File: src/rtl/i2c_transaction_sequencer.sv
// rtl/i2c_transaction_sequencer.sv - register-level request to i2c_master_controller command sequencer
// Emits START/WR/RESTART/RD/STOP through the ready/strobe handshake and reports one done pulse per request.
module i2c_transaction_sequencer #(
    parameter int TIMEOUT_CYCLES = 65535
) (
    input  logic       i_clk,
    input  logic       i_reset,
    input  logic       i_start,
    input  logic       i_rw,
    input  logic [6:0] i_dev_addr,
    input  logic [7:0] i_reg_addr,
    input  logic [7:0] i_wdata,
    output logic       o_busy,
    output logic       o_done,
    output logic       o_nack,
    output logic       o_timeout,
    output logic [7:0] o_rdata,
    output logic [2:0] o_cmd,
    output logic [7:0] o_din,
    output logic       o_wr_i2c,
    input  logic       i_ready,
    input  logic       i_nack,
    input  logic [7:0] i_dout
);

    localparam int TW = $clog2(TIMEOUT_CYCLES + 1);
    localparam logic [TW-1:0] TMAX = TW'(TIMEOUT_CYCLES);

    localparam logic [2:0] CMD_START   = 3'b001;
    localparam logic [2:0] CMD_WR      = 3'b010;
    localparam logic [2:0] CMD_RD      = 3'b011;
    localparam logic [2:0] CMD_STOP    = 3'b100;
    localparam logic [2:0] CMD_RESTART = 3'b101;

    typedef enum logic [2:0] {
        S_IDLE,
        S_ISSUE,
        S_WAIT_ACC,
        S_WAIT_DONE,
        S_EVAL,
        S_DONE
    } state_t;

    state_t        state_q, state_d;
    logic [2:0]    step_q, step_d;
    logic          rw_q, rw_d;
    logic [6:0]    dev_q, dev_d;
    logic [7:0]    reg_q, reg_d;
    logic [7:0]    wdata_q, wdata_d;
    logic          nack_q, nack_d;
    logic          timeout_q, timeout_d;
    logic [7:0]    rdata_q, rdata_d;
    logic [2:0]    cmd_q, cmd_d;
    logic [7:0]    din_q, din_d;
    logic          wr_q, wr_d;
    logic          done_q, done_d;
    logic          busy_q, busy_d;
    logic [TW-1:0] tcnt_q, tcnt_d;
    logic          tmo_hit;
    logic          waiting;
    logic [2:0]    stop_step;

    // Command/data for a given step; read sequences use the 7-step table, writes the 5-step one.
    function automatic logic [10:0] step_cmd(input logic [2:0] step, input logic rw,
                                             input logic [6:0] dev, input logic [7:0] ra,
                                             input logic [7:0] wd);
        logic [10:0] r;
        r = {CMD_STOP, 8'h00};
        if (!rw) begin
            case (step)
                3'd0:    r = {CMD_START, 8'h00};
                3'd1:    r = {CMD_WR, dev, 1'b0};
                3'd2:    r = {CMD_WR, ra};
                3'd3:    r = {CMD_WR, wd};
                default: r = {CMD_STOP, 8'h00};
            endcase
        end else begin
            case (step)
                3'd0:    r = {CMD_START, 8'h00};
                3'd1:    r = {CMD_WR, dev, 1'b0};
                3'd2:    r = {CMD_WR, ra};
                3'd3:    r = {CMD_RESTART, 8'h00};
                3'd4:    r = {CMD_WR, dev, 1'b1};
                3'd5:    r = {CMD_RD, 8'h01};
                default: r = {CMD_STOP, 8'h00};
            endcase
        end
        return r;
    endfunction

    assign tmo_hit   = (tcnt_q == TMAX);
    assign waiting   = (state_q == S_ISSUE) || (state_q == S_WAIT_ACC) || (state_q == S_WAIT_DONE);
    assign stop_step = rw_q ? 3'd6 : 3'd4;

    always_ff @(posedge i_clk or posedge i_reset) begin
        if (i_reset) begin
            state_q   <= S_IDLE;
            step_q    <= 3'd0;
            rw_q      <= 1'b0;
            dev_q     <= 7'h00;
            reg_q     <= 8'h00;
            wdata_q   <= 8'h00;
            nack_q    <= 1'b0;
            timeout_q <= 1'b0;
            rdata_q   <= 8'h00;
            cmd_q     <= 3'b000;
            din_q     <= 8'h00;
            wr_q      <= 1'b0;
            done_q    <= 1'b0;
            busy_q    <= 1'b0;
            tcnt_q    <= '0;
        end else begin
            state_q   <= state_d;
            step_q    <= step_d;
            rw_q      <= rw_d;
            dev_q     <= dev_d;
            reg_q     <= reg_d;
            wdata_q   <= wdata_d;
            nack_q    <= nack_d;
            timeout_q <= timeout_d;
            rdata_q   <= rdata_d;
            cmd_q     <= cmd_d;
            din_q     <= din_d;
            wr_q      <= wr_d;
            done_q    <= done_d;
            busy_q    <= busy_d;
            tcnt_q    <= tcnt_d;
        end
    end

    always_comb begin
        state_d = state_q;
        case (state_q)
            S_IDLE:      if (i_start) state_d = S_ISSUE;
            S_ISSUE:     if (i_ready) state_d = S_WAIT_ACC;
                         else if (tmo_hit) state_d = S_DONE;
            S_WAIT_ACC:  if (!i_ready) state_d = S_WAIT_DONE;
                         else if (tmo_hit) state_d = S_DONE;
            S_WAIT_DONE: if (i_ready) state_d = S_EVAL;
                         else if (tmo_hit) state_d = S_DONE;
            S_EVAL:      state_d = (cmd_q == CMD_STOP) ? S_DONE : S_ISSUE;
            S_DONE:      state_d = S_IDLE;
            default:     state_d = S_IDLE;
        endcase
    end

    always_comb begin
        step_d    = step_q;
        rw_d      = rw_q;
        dev_d     = dev_q;
        reg_d     = reg_q;
        wdata_d   = wdata_q;
        nack_d    = nack_q;
        timeout_d = timeout_q;
        rdata_d   = rdata_q;
        cmd_d     = cmd_q;
        din_d     = din_q;
        wr_d      = 1'b0;
        done_d    = (state_d == S_DONE);
        busy_d    = (state_d != S_IDLE);
        tcnt_d    = (state_d != state_q || !waiting) ? '0 : tcnt_q + 1'b1;

        if (state_q == S_IDLE && i_start) begin
            step_d    = 3'd0;
            rw_d      = i_rw;
            dev_d     = i_dev_addr;
            reg_d     = i_reg_addr;
            wdata_d   = i_wdata;
            nack_d    = 1'b0;
            timeout_d = 1'b0;
        end
        if (state_q == S_ISSUE && i_ready) wr_d = 1'b1;
        // Only a handshake wait can jump straight to DONE; that path is the hung-controller abort.
        if (waiting && state_d == S_DONE) timeout_d = 1'b1;
        if (state_q == S_EVAL) begin
            if (cmd_q == CMD_WR && i_nack) begin
                nack_d = 1'b1;
                step_d = stop_step;
            end else begin
                if (cmd_q == CMD_RD) rdata_d = i_dout;
                if (cmd_q != CMD_STOP) step_d = step_q + 3'd1;
            end
        end
        if (state_d == S_ISSUE && state_q != S_ISSUE)
            {cmd_d, din_d} = step_cmd(step_d, rw_d, dev_d, reg_d, wdata_d);
    end

    assign o_busy    = busy_q;
    assign o_done    = done_q;
    assign o_nack    = nack_q;
    assign o_timeout = timeout_q;
    assign o_rdata   = rdata_q;
    assign o_cmd     = cmd_q;
    assign o_din     = din_q;
    assign o_wr_i2c  = wr_q;

endmodule

File: config.mk
export PLATFORM = ihp-sg13g2
export DESIGN_NAME = i2c_transaction_sequencer
export DESIGN_NICKNAME = d
export VERILOG_FILES = /design/src/rtl/i2c_transaction_sequencer.sv
export SDC_FILE = /design/constraint.sdc
export NUM_CORES = 1
export LEC_CHECK = 0
export ABC_CLOCK_PERIOD_IN_PS = 1700
export BUFFER_PORTS_ARGS = -buffer_cell sg13g2_buf_2
export CAP_MARGIN = 20
export CORE_AREA = 18 18 203 133
export CTS_CLUSTER_DIAMETER = 150
export CTS_CLUSTER_SIZE = 5
export DETAILED_ROUTE_END_ITERATION = 8
export DIE_AREA = 0 0 221 151
export GPL_TIMING_DRIVEN = 1
export PLACE_DENSITY = 0.49
export SETUP_SLACK_MARGIN = 0.15
export SYNTH_ARGS = -nofsm -noshare
export SYNTH_HDL_FRONTEND = slang
export SYNTH_SLANG_ARGS = --single-unit
File: constraint.sdc
create_clock -name i_clk -period 1.7 [get_ports i_clk]
set_input_delay 0.085 -clock i_clk [delete_from_list [all_inputs] [get_ports i_clk]]
set_output_delay 0.085 -clock i_clk [all_outputs]
set_load 0.03 [all_outputs]
# Word-level counts from Yosys, hierarchy flattened
# Index checks and enable logic that the tools add are counted.
# classes
mul,0
addsub,2
reduce_logical,14
magnitude_cmp,0
n_shift,0
muxes,26
div_mod_pow,0
eq_ne,18
bitwise,1
# ops
operator,count
11-bit case mux with 6 select lines,1
11-bit case mux with 4 select lines,1
3-bit 2-to-1 mux,10
"3-bit by 2-bit equality test with 1-bit output, second input constant",6
"16-bit by 1-bit adder with 16-bit output, second input constant",1
"16-bit equality test, second input constant",1
16-bit 2-to-1 mux,1
8-bit 2-to-1 mux,2
"3-bit equality test, second input constant",5
3-bit case mux with 5 select lines,1
11-bit 2-to-1 mux,1
"3-bit by 1-bit equality test with 1-bit output, second input constant",3
1-bit 2-to-1 mux,7
7-bit 2-to-1 mux,1
3-bit zero test,2
1-bit logical AND,5
"3-bit by 1-bit adder with 3-bit output, second input constant",1
1-bit logical OR,3
"3-bit by 1-bit != test with 1-bit output, second input constant",1
3-bit != test,1
"3-bit != test, second input constant",1
3-bit AND reduction,1
3-bit nonzero test,1
2-bit 2-to-1 mux,1
other kinds (3),3
# totals
out_inout_bits,24
mem_bits_rw,0
word_cells,76
input_bits,37
ff_bits,70
memories,0
latch_bits,0
romBits,0

# Logic depth before layout (Yosys ltp)
# Gate-level depths: netlist (run 1).
# logic_depth
word_depth,9
ltp_mapped,11
ltp_nobuf,7

# Worst setup path before layout (run 1)
# No wires, ideal clock.
# synth_timing
path_kind,register to register
startpoint,"register cmd_q[2], in the netlist o_cmd[2]"
endpoint,"register din_q[1], in the netlist o_din[1]"
setup_ps,128
setup_slack_ps,288
stages_incl_launch_ff,9
t_arrival_ps,1284
n_path_buf,1
t_required_ps,1572
synth_period_minus_slack_ps,1412
cell_sequence,dfrbpq_1 -> nor2b_1 -> a21oi_1 -> and4_1 -> or4_1 -> buf_2 -> mux2_2 -> nand3b_1 -> a22oi_1
# synth_between
elab_chain_len,7
elab_cells_between_ends,20
cone_classes,eq/ne (9); mux (8); reduce/logical (3)
# synth_rtl
element,line_no,source
"start, declared",53,"logic [2:0] cmd_q, cmd_d;"
"start signal, assigned",122,cmd_q <= cmd_d;
3-bit != test / 3-bit by 2-bit equality test with 1-bit output (equally long branches),"181, 176",
3-bit 2-to-1 mux / 1-bit logical AND (equally long branches),"181, 176",
3-bit 2-to-1 mux,176,if (cmd_q == CMD_WR && i_nack) begin
3-bit 2-to-1 mux,175,if (state_q == S_EVAL) begin
3-bit equality test (tied with other cells),78,case (step)
11-bit case mux with 6 select lines / 11-bit case mux with 4 select lines (equally long branches),"78, 70",
11-bit 2-to-1 mux,69,if (!rw) begin
"end signal, assigned",123,din_q <= din_d;
"end, declared",54,"logic [7:0] din_q, din_d;"
# Several ways; a longest one is shown, not always the timed one.
# A chain may end at the register's enable or synchronous reset.

# Worst setup path after layout (run 1)
# layout_timing
startpoint,register state_q[1]
endpoint,"register din_q[3], in the netlist o_din[3]"
# layout_between
elab_chain_len,9
elab_cells_between_ends,32
cone_classes,eq/ne (11); mux (17); reduce/logical (4)
# layout_rtl
element,line_no,source
"start, declared",44,"state_t state_q, state_d;"
"start signal, assigned",113,state_q <= state_d;
3-bit zero test,"133, 163",
1-bit logical AND,163,if (state_q == S_IDLE && i_start) begin
3-bit 2-to-1 mux,163,
3-bit 2-to-1 mux,181,if (cmd_q != CMD_STOP) step_d = step_q + 3'd1;
3-bit 2-to-1 mux,176,
3-bit 2-to-1 mux,175,
3-bit equality test (tied with other cells),78,
11-bit case mux with 6 select lines / 11-bit case mux with 4 select lines (equally long branches),"78, 70",
11-bit 2-to-1 mux,69,
# Several ways; a longest one is shown, not always the timed one.

==> parameters.txt, run 1 <==
Parameter                              Value

Routing
  Post-Route WL    11,800 microns
  Post-detailed-route DRC marker count    0
  Post-detailed-route count of antenna-violating nets    0
  Average via count per standard cell    5.600
  Detailed Route Iter0 Violations    56
  Via count of the routed design    about 2.5k
  Wire length per cell after detailed routing    roughly 26 microns
  Metal3 Wirelength    approximately 6300 microns
  Iteration count of the initial detailed-routing pass    4
  Metal2 Wirelength    roughly 5500 microns
  Routed wire length on Metal4    roughly 37 microns

Yosys
  Sequential element share of the synthesized area    a little under three fifths
  Post-synthesis sequential element count    70
  Post-Synthesis Cell Area    6067 sq um
  Synthesized instance count    around 310
  Post-synthesis area per instance    19.38 sq um
  Dominant register cell in the synthesized netlist    sg13g2_dfrbpq_1
  Synthesized netlist net count    350
  Unique cell type count in the Yosys netlist    32
  Synth Warn #    1

Clock tree
  Total clock sinks    70
  CTS max path bufs    2
  TritonCTS clock tree    done
  Clock latency reported for the late side of the worst-skew pair    roughly 0.30 ns
  CTS H-Tree Depth    4
  Number of buffers added by the clock tree synthesis step    17
  Clock transition time at the flip-flop clock pins of the worst setup and hold paths    approximately 0.03 ns
  CTS Root Buffer Type    sg13g2_buf_8

Setup path
  Critical Path Source    state_q[1]
  Critical path class    flop to flop
  Crit-path slowest cell    sg13g2_dfrbpq_1
  Most used cell, CP    sg13g2_buf_2
  CP top delay family    compound AO/OA/AOI/OAI gates
  Stages on the worst setup path    10
  Crit path DAT    around 1.6 ns
  Element type at the critical path start    flop
  Critical R2R Launch    state_q[1]
  Reg2Reg Capture Point    o_din[3]
  Crit path max fanout    8
  Buffer and inverter count on the worst path    3
  Required @ worst endpoint    roughly 1.9 ns
  Worst R2R Setup Slack    ~0.28 ns
  Number of cells traversed by the worst register-to-register path    10
  Highest cell delay on the worst timing path    0.23 ns
  Cell breakdown of the critical path    or2_1 -> a21oi_2 -> a221oi_1 -> buf_2 -> buf_2 -> buf_2 -> nand2_1 -> o21ai_1 -> a21oi_1 -> a22oi_1
  Capturing instance or port of the critical path    o_din[3]
  Nature of the critical path endpoint    flop

Global route
  Remaining global-route overflow    0
  Overall Global Routing Usage    between 5 and 6%
  Wire length of the first global-routing pass    between 15,000 and 20,000 microns
  Antenna violations before repair    0
  Largest net degree at the start of global routing    17
  Via count of the first global-routing pass    slightly below 3k

Finish
  Total Nets Final    477
  Final std cell area, no fill    around 7900 sq um
  Leading cell types in the layout, fill and taps excluded    68 x sg13g2_dfrbpq_1, 68 x sg13g2_buf_2, 33 x sg13g2_buf_1, 29 x sg13g2_inv_1, 26 x sg13g2_mux2_1
  Area delta synth->final    30.41%
  Number of antenna diodes    0
  Ratio of cells with drive above 1 in the final layout    between 20 and 25%

Die
  Die Ht    roughly 150 microns
  Core area    ~21,000 sq um
  Area of the die    between 30,000 and 40,000 sq um
  Number of placed I/O pins    roughly 60
  Initial standard-cell utilization of the core    a little under 30%
  Standard-cell row count    30
  Die extent in x    between 200 and 250 microns
  Number of tapcells    0

STA
  Number of max-fanout violations in the final report    1
  Worst-Margin Slew    around 0.25 ns
  PnR worst setup slack    0.2785 ns
  Slew Limit Headroom    90.00%
  Count of final setup violators    0
  Final Slew Violations    0
  Worst clock skew on the final layout    between 0.005 and 0.006 ns
  Final cycle utilization of the critical path    a little over four fifths
  Achievable Freq    around 0.70 GHz
  Shortest clock period the worst path allows after layout    1.421 ns
  Number of hold violations in the final report    0
  Unrepaired setup endpoints after global routing    yes
  Summed negative setup slack over all endpoints    0 ns

Power and ir drop
  Largest voltage drop on the vdd net    around 11 mV
  P per Cell Area    847.7 nW/um^2
  Leak    864.7 nW
  Overall Power    6.708 mW

Place
  GP Congestion    roughly 0.50
  Final HPWL from detailed placement    8995 microns
  Dpl cell area    about 6700 sq um
  Setup WS pre-CTS    between 0.1 and 0.15 ns
  # port buffers    60

Outcome
  Violated checks    max-fanout violations
  Run status    complete, but fails checks

Job
  Maximum Capacitance Violations    0

Min path
  Type of the tightest min-delay check    input port to flop
-- how the worst min path moves through the flow --
stage	from	to	slack, ns	cells after the start
after global routing	i_wdata[4]	wdata_q[4]	0.0009	2
after floorplan	i_ready	o_wr_i2c	0.19	2
after global placement	i_dout[1]	o_rdata[1]	0.28	2
final	i_reg_addr[6]	reg_q[6]	0.01	2
after detailed placement	i_dout[6]	o_rdata[6]	0.28	2
after CTS	i_reg_addr[2]	reg_q[2]	0.00008	2
-- worst reg2reg max path, delay by kind of cell (launching register included) --
family          cells  stage delay, ns
compound gates      5            0.44
buf+inv             3            0.39
flops               1            0.23
simple gates        2            0.22
-- registers in the layout (all words and copies together), names as in the netlist --
signal and count:
tcnt_q 16, o_din 8, o_rdata 8, reg_q 8, wdata_q 8, dev_q 7, o_cmd 3, state_q 3
step_q 3, o_busy 1, o_done 1, o_nack 1, o_timeout 1, o_wr_i2c 1, rw_q 1
-- kinds of logic (layout without fill, tap and decap cells) --
group | Yosys count | in the layout | synth area share, %
buf+inv | 34 | 169 | 4.964
flops | 70 | 70 | 56.52
compound gates | 50 | 50 | 8.098
simple gates | 110 | 110 | 16.42
mux | 34 | 34 | 10.41
xor+xnor | 15 | 15 | 3.589
-- area by class of cell --
type / count / area, sq um
Timing Repair Buffer: 123 / 1223
Fill cell: 1310 / 12990
Clock buffer: 17 / 749.3
Multi-Input combinational cell: 209 / 2350
Clock inverter: 10 / 54.43
Inverter: 19 / 103.4
Sequential cell: 70 / 3433
-- power breakdown --
group / internal (mW) / switching, mW
sequential: 2.98 / 0.169
clock: 1.42 / 0.605
combinational: 0.715 / 0.816
-- Yosys cell counts, types with 6 or more instances --
master	number	area, sq um
sg13g2_mux2_2	8	159.7
sg13g2_nand4_1	8	87.09
sg13g2_and2_1	7	63.50
sg13g2_dfrbpq_1	70	3429
sg13g2_nand2_1	25	181.4
sg13g2_mux2_1	26	471.7
sg13g2_nand2b_1	13	117.9
sg13g2_nor2_1	23	166.9
sg13g2_a21oi_1	20	181.4
sg13g2_o21ai_1	16	145.2
sg13g2_a22oi_1	10	108.5
sg13g2_buf_2	6	54.43
sg13g2_nand3b_1	9	114.3
sg13g2_inv_1	19	103.4
sg13g2_xor2_1	10	145.2
-- stage by stage --
stage / hold WS, ns / util, % / cells
6_report: 0.01075 / 37.86 / 448
5_1_grt: 0.0009033 / 37.86 / 448
3_5_place_dp: 0.2756 / 32.08 / 395
2_1_floorplan: 0.1899 / - / 313
3_3_place_gp: 0.2773 / 32.08 / 395
4_1_cts: 0.00008071 / 37.53 / 443
-- layer usage --
layer	up-vias	GRT usage, %	share of wire, %
Metal3	9	9.486	53
Metal1	1385	-	-
Metal2	1115	10.75	47
Metal4	0	0	0.31
Metal5	-	0	0
-- what timing repair did --
item | in CTS | in global routing
pin swaps | 1 | 2
setup buffers | 1 | 4
gates resized for setup | 0 | 8
hold buffers | 20 | 1
gates cloned | 0 | 0
setup endpoints to repair | 4 | 7
endpoints found under the hold margin | 20 | 1
Note: power is estimated with default switching activity, not from simulation.
==> run 2: changes to the inputs <==
--- a/config.mk
+++ b/config.mk
@@ -5,7 +5,7 @@
 export SDC_FILE = /design/constraint.sdc
 export NUM_CORES = 1
 export LEC_CHECK = 0
-export ABC_CLOCK_PERIOD_IN_PS = 1700
+export ABC_CLOCK_PERIOD_IN_PS = 1300
 export BUFFER_PORTS_ARGS = -buffer_cell sg13g2_buf_2
 export CAP_MARGIN = 20
 export CORE_AREA = 18 18 203 133
@@ -14,7 +14,7 @@
 export DETAILED_ROUTE_END_ITERATION = 8
 export DIE_AREA = 0 0 221 151
 export GPL_TIMING_DRIVEN = 1
-export PLACE_DENSITY = 0.49
+export PLACE_DENSITY = 0.51
 export SETUP_SLACK_MARGIN = 0.15
 export SYNTH_ARGS = -nofsm -noshare
 export SYNTH_HDL_FRONTEND = slang
==> constraint.sdc (replaced) <==
create_clock -name i_clk -period 1.3 [get_ports i_clk]
set_input_delay 0.065 -clock i_clk [delete_from_list [all_inputs] [get_ports i_clk]]
set_output_delay 0.065 -clock i_clk [all_outputs]
set_load 0.03 [all_outputs]
==> parameters.txt, run 2 (synthesis gave the netlist of run 1 again) <==
Parameter                              Value

Global route
  Largest net degree at the start of global routing    17 (unchanged)
  Remaining global-route overflow    0 (unchanged)
  Antenna violations before repair    0 (unchanged)
  Via count of the first global-routing pass    3,163 (+9.6%)
  Wire length of the first global-routing pass    19,810 microns (+8.0%)
  Overall Global Routing Usage    5.280% (+0.25 points)

Routing
  Iteration count of the initial detailed-routing pass    4 (unchanged)
  Wire length per cell after detailed routing    25.36 microns (-3.7%)
  Average via count per standard cell    5.571 (-0.52%)
  Highest routed layer    Metal5
  Via count of the routed design    2,819 (+12%)
  Routed wire length on Metal4    61 microns (+65%)
  Metal2 Wirelength    6050 microns (+10%)
  Post-detailed-route DRC marker count    0 (unchanged)
  Detailed Route Iter0 Violations    89 (+59%)
  Post-Route WL    12,830 microns (+8.8%)
  Post-detailed-route count of antenna-violating nets    0 (unchanged)
  Metal3 Wirelength    6683 microns (+6.7%)

Die
  Die extent in x    221 microns (unchanged)
  Die Ht    151 microns (unchanged)
  Area of the die    33,370 sq um (unchanged)
  Number of tapcells    0 (unchanged)
  Core area    20,900 sq um (unchanged)
  Standard-cell row count    30 (unchanged)
  Number of placed I/O pins    61 (unchanged)
  Initial standard-cell utilization of the core    29.03% (unchanged)

Power and ir drop
  Share of total power in sequential cells    44.0% (-2.9 points)
  Share of total power in combinational logic    27.2% (+4.4 points)
  P per Cell Area    1057 nW/um^2 (+25%)
  Switching power summed over all nets    2.288 mW (+44%)
  Leak    828.7 nW (-4.2%)
  Proportion of power drawn by the clock network    28.9% (-1.4 points)
  Net Sw Frac    24.59% (+0.88 points)
  Largest voltage drop on the vdd net    11.59 mV (+5.3%)
  Int Pwr    7.016 mW (+37%)

Clock tree
  Clock transition time at the flip-flop clock pins of the worst setup and hold paths    0.03 ns (about the same)
  CTS H-Tree Depth    4 (unchanged)
  CTS Root Buffer Type    sg13g2_buf_8
  TritonCTS clock tree    done
  Total clock sinks    70 (unchanged)
  Clock latency reported for the late side of the worst-skew pair    0.29 ns (about the same)
  CTS max path bufs    2 (unchanged)
  Number of buffers added by the clock tree synthesis step    17 (unchanged)

STA
  Slew Limit Headroom    90.29% (+0.29 points)
  Number of max-fanout violations in the final report    1 (unchanged)
  Final Slew Violations    0 (unchanged)
  Count of final setup violators    11 (+11)
  Worst clock skew on the final layout    0.004179 ns (-0.001489 ns)
  Shortest clock period the worst path allows after layout    1.346 ns (-0.07559 ns)
  PnR worst setup slack    -0.04590 ns (-0.3244 ns)
  Worst-Margin Slew    0.2434 ns (-0.007177 ns)
  Final cycle utilization of the critical path    103.5% (+20 points)
  Number of hold violations in the final report    0 (unchanged)
  Achievable Freq    0.7430 GHz (+5.6%)
  Min Hold Slack    0.09015 ns (+0.07940 ns)
  Summed negative setup slack over all endpoints    -0.2921 ns (-0.2921 ns)
  Unrepaired setup endpoints after global routing    yes

Place
  # port buffers    60 (unchanged)
  Setup WS pre-CTS    -0.05144 ns (-0.1837 ns)
  GP Congestion    0.4668 (-6.6%)
  Number of placed instances, taps included    411 (+4.1%)
  Dpl cell area    6953 sq um (+3.7%)
  Final HPWL from detailed placement    9313 microns (+3.5%)

Finish
  Total Nets Final    531 (+11%)
  Most common cell after layout, fill and taps aside    sg13g2_buf_2
  Leading cell types in the layout, fill and taps excluded    71 x sg13g2_buf_2, 63 x sg13g2_buf_1, 59 x sg13g2_dfrbpq_1, 33 x sg13g2_dlygate4sd3_1, 27 x sg13g2_inv_1
  Final Instance Count excl. Fillers    506 (+13%)
  Number of antenna diodes    0 (unchanged)
  Number of flip-flops in the largest register    16 (unchanged)
  Area delta synth->final    45.10%
  Final std cell area, no fill    8803 sq um (+11%)
  Top reg by flops    tcnt_q
  Ratio of cells with drive above 1 in the final layout    31.42% (+8.2 points)

Setup path
  Required @ worst endpoint    1.46 ns (-0.40 ns)
  Crit-path slowest cell    sg13g2_dfrbpq_2
  Nature of the critical path endpoint    flop
  Element type at the critical path start    flop
  Crit path DAT    1.50 ns (-0.08 ns)
  Crit path max fanout    7 (-1)
  Cell breakdown of the critical path    buf_1 -> nor2_2 -> o21ai_1 -> a221oi_1 -> buf_4 -> and2_1 -> mux2_2 -> nand3b_1 -> a22oi_1
  Highest cell delay on the worst timing path    0.18 ns (-0.05 ns)
  Critical path class    flop to flop

Job
  Maximum Capacitance Violations    0 (unchanged)

Min path
  Type of the tightest min-delay check    input port to flop

Outcome
  Run status    complete, but fails checks
  Violated checks    max-fanout violations, negative setup slack
-- run 2: cell types whose count changed in the layout (fill, tap and decap cells not counted), moves of 4 or more --
cell / before / now
sg13g2_nand2_2: 0 / 4
sg13g2_nor2_2: 2 / 16
sg13g2_dlygate4sd3_1: 21 / 33
sg13g2_dfrbpq_2: 2 / 11
sg13g2_buf_1: 33 / 63
sg13g2_dfrbpq_1: 68 / 59
sg13g2_a21oi_1: 20 / 13
sg13g2_nand2_1: 25 / 21
sg13g2_buf_4: 0 / 4
sg13g2_nor2_1: 23 / 9
sg13g2_a21oi_2: 1 / 8
sg13g2_buf_8: 2 / 9
-- run 2: repair_timing --
item,CTS,global route
setup endpoints to repair,37,39
gates resized for setup,36,16
hold endpoints to repair,33,0
hold buffers,33,0
setup buffers,18,13
pin swaps,39,19
-- run 2: worst max-delay path, delay by kind of cell, from the launching register on --
kind / cells / cell delay, ns
and+or+nand+nor: 3 / 0.27
buffers and inverters: 2 / 0.22
DFF: 1 / 0.18
muxes: 1 / 0.16
AOI/OAI and AO/OA: 3 / 0.38
-- run 2: worst paths after layout --
path	from	end	slack (ns)	cells after the start
max reg2reg	state_q[0]	o_din[1]	-0.05	9
max in group asynchronous	i_reset	dev_q[6]	0.40	5
max	state_q[0]	o_din[1]	-0.05	9
min reg2reg	o_timeout	o_timeout	0.30	2
min	i_start	o_busy	0.09	3
min in group asynchronous	i_reset	tcnt_q[3]	0.36	3
-- run 2: per-layer routing --
| metal | track usage [%] | vias up |
|---|---|---|
| Metal4 | 0 | 2 |
| Metal2 | 10.94 | 1292 |
| Metal3 | 10.20 | 19 |
| Metal5 | 0 | - |
| Metal1 | - | 1506 |
-- run 2: power groups by stage --
| stage | logic, mW | clock network [mW] | registers [mW] |
|---|---|---|---|
| final | 2.53 | 2.69 | 4.09 |
| after CTS | 2.46 | 2.72 | 4.09 |
| after global routing | 2.77 | 2.82 | 4.15 |
| after detailed placement | 2.18 | 0 | 4.13 |
| after global placement | 2.18 | 0 | 4.12 |
| after floorplan | 1.31 | 0 | 4.33 |
-- run 2: metrics by stage --
step / util (%) / total power, mW
finish: 42.12 / 9.304
global route: 42.12 / 9.732
CTS: 41.36 / 9.276
detailed placement: 33.26 / 6.306
global placement: 33.26 / 6.303
floorplan: - / 5.640
-- run 2: cell type report --
| type | instances | area (sq um) |
|---|---|---|
| clock buffers | 21 | 778.4 |
| clock inverters | 10 | 54.43 |
| fillers | 1256 | 12100 |
| inverters | 19 | 110.7 |
| multi-input cells | 209 | 2462 |
| flip-flops and latches | 70 | 3449 |
| repair buffers | 177 | 1949 |
==> run 3: changes to the inputs <==
--- a/config.mk
+++ b/config.mk
@@ -7,7 +7,7 @@
 export LEC_CHECK = 0
 export ABC_CLOCK_PERIOD_IN_PS = 1300
 export BUFFER_PORTS_ARGS = -buffer_cell sg13g2_buf_2
-export CAP_MARGIN = 20
+export CAP_MARGIN = 10
 export CORE_AREA = 18 18 203 133
 export CTS_CLUSTER_DIAMETER = 150
 export CTS_CLUSTER_SIZE = 5
@@ -15,6 +15,7 @@
 export DIE_AREA = 0 0 221 151
 export GPL_TIMING_DRIVEN = 1
 export PLACE_DENSITY = 0.51
+export RECOVER_POWER = 50
 export SETUP_SLACK_MARGIN = 0.15
 export SYNTH_ARGS = -nofsm -noshare
 export SYNTH_HDL_FRONTEND = slang
==> parameters.txt, run 3 (synthesis gave the netlist of run 1 again) <==
Parameter                              Value

Outcome
  Run status    complete, but fails checks
  Violated checks    max-fanout violations, negative setup slack

Setup path
  Worst R2R Setup Slack    -0.04 ns (about the same)
  Required @ worst endpoint    1.46 ns (about the same)
  Crit path max fanout    4 (-3)
  Nature of the critical path endpoint    flop
  Number of cells traversed by the worst register-to-register path    9 (unchanged)
  Critical R2R Launch    o_cmd[1]
  Crit path DAT    1.50 ns (about the same)
  Reg2Reg Capture Point    o_din[0]
  Critical path class    flop to flop
  Element type at the critical path start    flop

STA
  Final cycle utilization of the critical path    103.1% (-0.41 points)
  Number of hold violations in the final report    0 (unchanged)
  PnR worst setup slack    -0.04055 ns (+0.005353 ns)
  Number of max-fanout violations in the final report    1 (unchanged)
  Min Hold Slack    0.08318 ns (-0.006968 ns)
  Final Slew Violations    0 (unchanged)
  Shortest clock period the worst path allows after layout    1.341 ns (-0.005353 ns)
  Count of final setup violators    11 (unchanged)
  Unrepaired setup endpoints after global routing    yes
  Summed negative setup slack over all endpoints    -0.2471 ns (+0.04496 ns)
  Slew Limit Headroom    90.24% (about the same)
  Worst-Margin Slew    0.2448 ns (+0.001392 ns)
  Achievable Freq    0.7460 GHz (+0.40%)
  Worst clock skew on the final layout    0.004463 ns (+0.0002841 ns)

Routing
  Wire length per cell after detailed routing    25.30 microns (-0.23%)
  Iteration count of the initial detailed-routing pass    4 (unchanged)
  Average via count per standard cell    5.593 (+0.39%)
  Post-Route WL    12,800 microns (-0.23%)
  Detailed Route Iter0 Violations    93 (+4.5%)
  Post-detailed-route DRC marker count    0 (unchanged)
  Post-detailed-route count of antenna-violating nets    0 (unchanged)
  Via count of the routed design    2,830 (+0.39%)

Clock tree
  CTS H-Tree Depth    4 (unchanged)
  CTS Root Buffer Type    sg13g2_buf_8
  Clock latency reported for the late side of the worst-skew pair    0.29 ns (about the same)
  TritonCTS clock tree    done
  CTS max path bufs    2 (unchanged)
  Total clock sinks    70 (unchanged)
  Clock transition time at the flip-flop clock pins of the worst setup and hold paths    0.03 ns (about the same)
  Number of buffers added by the clock tree synthesis step    17 (unchanged)

Die
  Area of the die    33,370 sq um (unchanged)
  Standard-cell row count    30 (unchanged)
  Number of placed I/O pins    61 (unchanged)
  Initial standard-cell utilization of the core    29.03% (unchanged)
  Number of tapcells    0 (unchanged)
  Die Ht    151 microns (unchanged)
  Core area    20,900 sq um (unchanged)
  Die extent in x    221 microns (unchanged)

Finish
  Leading cell types in the layout, fill and taps excluded    87 x sg13g2_buf_1, 59 x sg13g2_dfrbpq_1, 47 x sg13g2_buf_2, 33 x sg13g2_dlygate4sd3_1, 28 x sg13g2_inv_1
  Number of antenna diodes    0 (unchanged)
  Number of flip-flops in the largest register    16 (unchanged)
  Area delta synth->final    44.35%
  Total of fill cells in the finished design    1,263 (+0.56%)
  Ratio of cells with drive above 1 in the final layout    26.48% (-4.9 points)
  Total Nets Final    531 (unchanged)
  Final std cell area, no fill    8758 sq um (-0.52%)
  Most common cell after layout, fill and taps aside    sg13g2_buf_1
  Top reg by flops    tcnt_q

Min path
  Type of the tightest min-delay check    input port to flop
  WHS Path Cells    3 (unchanged)
  Hold Path Origin    i_start
  Min-Delay Endpoint    o_busy

Global route
  Largest net degree at the start of global routing    17 (unchanged)
  Remaining global-route overflow    0 (unchanged)
  Via count of the first global-routing pass    3,163 (unchanged)
  Antenna violations before repair    0 (unchanged)
  Overall Global Routing Usage    5.280% (unchanged)
  Wire length of the first global-routing pass    19,810 microns (unchanged)

Power and ir drop
  Switching power summed over all nets    2.290 mW (about the same)
  Share of total power in sequential cells    44.2% (+0.2 points)
  Net Sw Frac    24.74% (+0.16 points)
  Int Pwr    6.964 mW (-0.74%)
  Share of total power in combinational logic    26.8% (-0.4 points)
  Largest voltage drop on the vdd net    11.60 mV (about the same)
  Proportion of power drawn by the clock network    29.1% (+0.2 points)
  Leak    829.0 nW (about the same)
  P per Cell Area    1057 nW/um^2 (about the same)

Job
  Maximum Capacitance Violations    0 (unchanged)

Place
  # port buffers    60 (unchanged)
  Final HPWL from detailed placement    9313 microns (unchanged)
  GP Congestion    0.4668 (unchanged)
  Dpl cell area    6953 sq um (unchanged)
[run 3: final cells by class]
type	count	area, sq um	area share, %
sequential	70	3449	39.38
multi-input combinational	209	2462	28.11
timing repair buffer	177	1905	21.75
clock buffer	21	778.4	8.888
inverter	19	108.9	1.243
clock inverter	10	54.43	0.6215
[run 3: through the flow]
stage                     power [mW]  utilization [%]  instances  setup slack (ns)
after floorplan                5.640                -        313         -0.009917
after global placement         6.303            33.26        411          -0.07246
after detailed placement       6.306            33.26        411          -0.05144
after CTS                      9.276            41.36        493          -0.04128
after global routing           9.677            41.90        506           -0.1248
final                          9.255            41.90        506          -0.04055
[run 3: worst max-delay path by stage]
stage,start,end,slack [ns]
3_3_place_gp,state_q[0],o_cmd[0],-0.07
6_report,o_cmd[1],o_din[0],-0.04
3_5_place_dp,state_q[0],o_cmd[0],-0.05
2_1_floorplan,state_q[0],o_din[1],-0.01
5_1_grt,state_q[0],o_din[1],-0.12
4_1_cts,o_cmd[1],o_din[1],-0.04
[run 3: power groups by stage]
stage | logic (mW) | registers (mW) | clock network [mW]
after CTS | 2.46 | 4.09 | 2.72
after global placement | 2.18 | 4.12 | 0
after detailed placement | 2.18 | 4.13 | 0
after floorplan | 1.31 | 4.33 | 0
after global routing | 2.72 | 4.14 | 2.82
final | 2.48 | 4.09 | 2.69
[run 3: timing repair]
item	in CTS	in global routing
endpoints found under the hold margin	33	0
setup buffers	18	13
endpoints found under the setup margin	37	39
pin swaps	39	19
gates resized for setup	36	16
hold buffers	33	0
[run 3: critical path, stage by stage, from the launching register on]
cell and delay (ns):
sg13g2_dfrbpq_2 0.19, sg13g2_nor2b_2 0.15, sg13g2_buf_1 0.09, sg13g2_nand2_1 0.06
sg13g2_nand4_1 0.06, sg13g2_nand4_1 0.18, sg13g2_buf_2 0.14, sg13g2_nor2b_1 0.14
sg13g2_a22oi_1 0.11, sg13g2_a22oi_1 0.09
[run 3: metal layers]
metal | vias to the layer above | track usage, % | wire [microns]
Metal1 | 1507 | - | -
Metal3 | 23 | 10.20 | 6693
Metal4 | 0 | 0 | 92
Metal2 | 1300 | 10.94 | 6018
Metal5 | - | 0 | 0
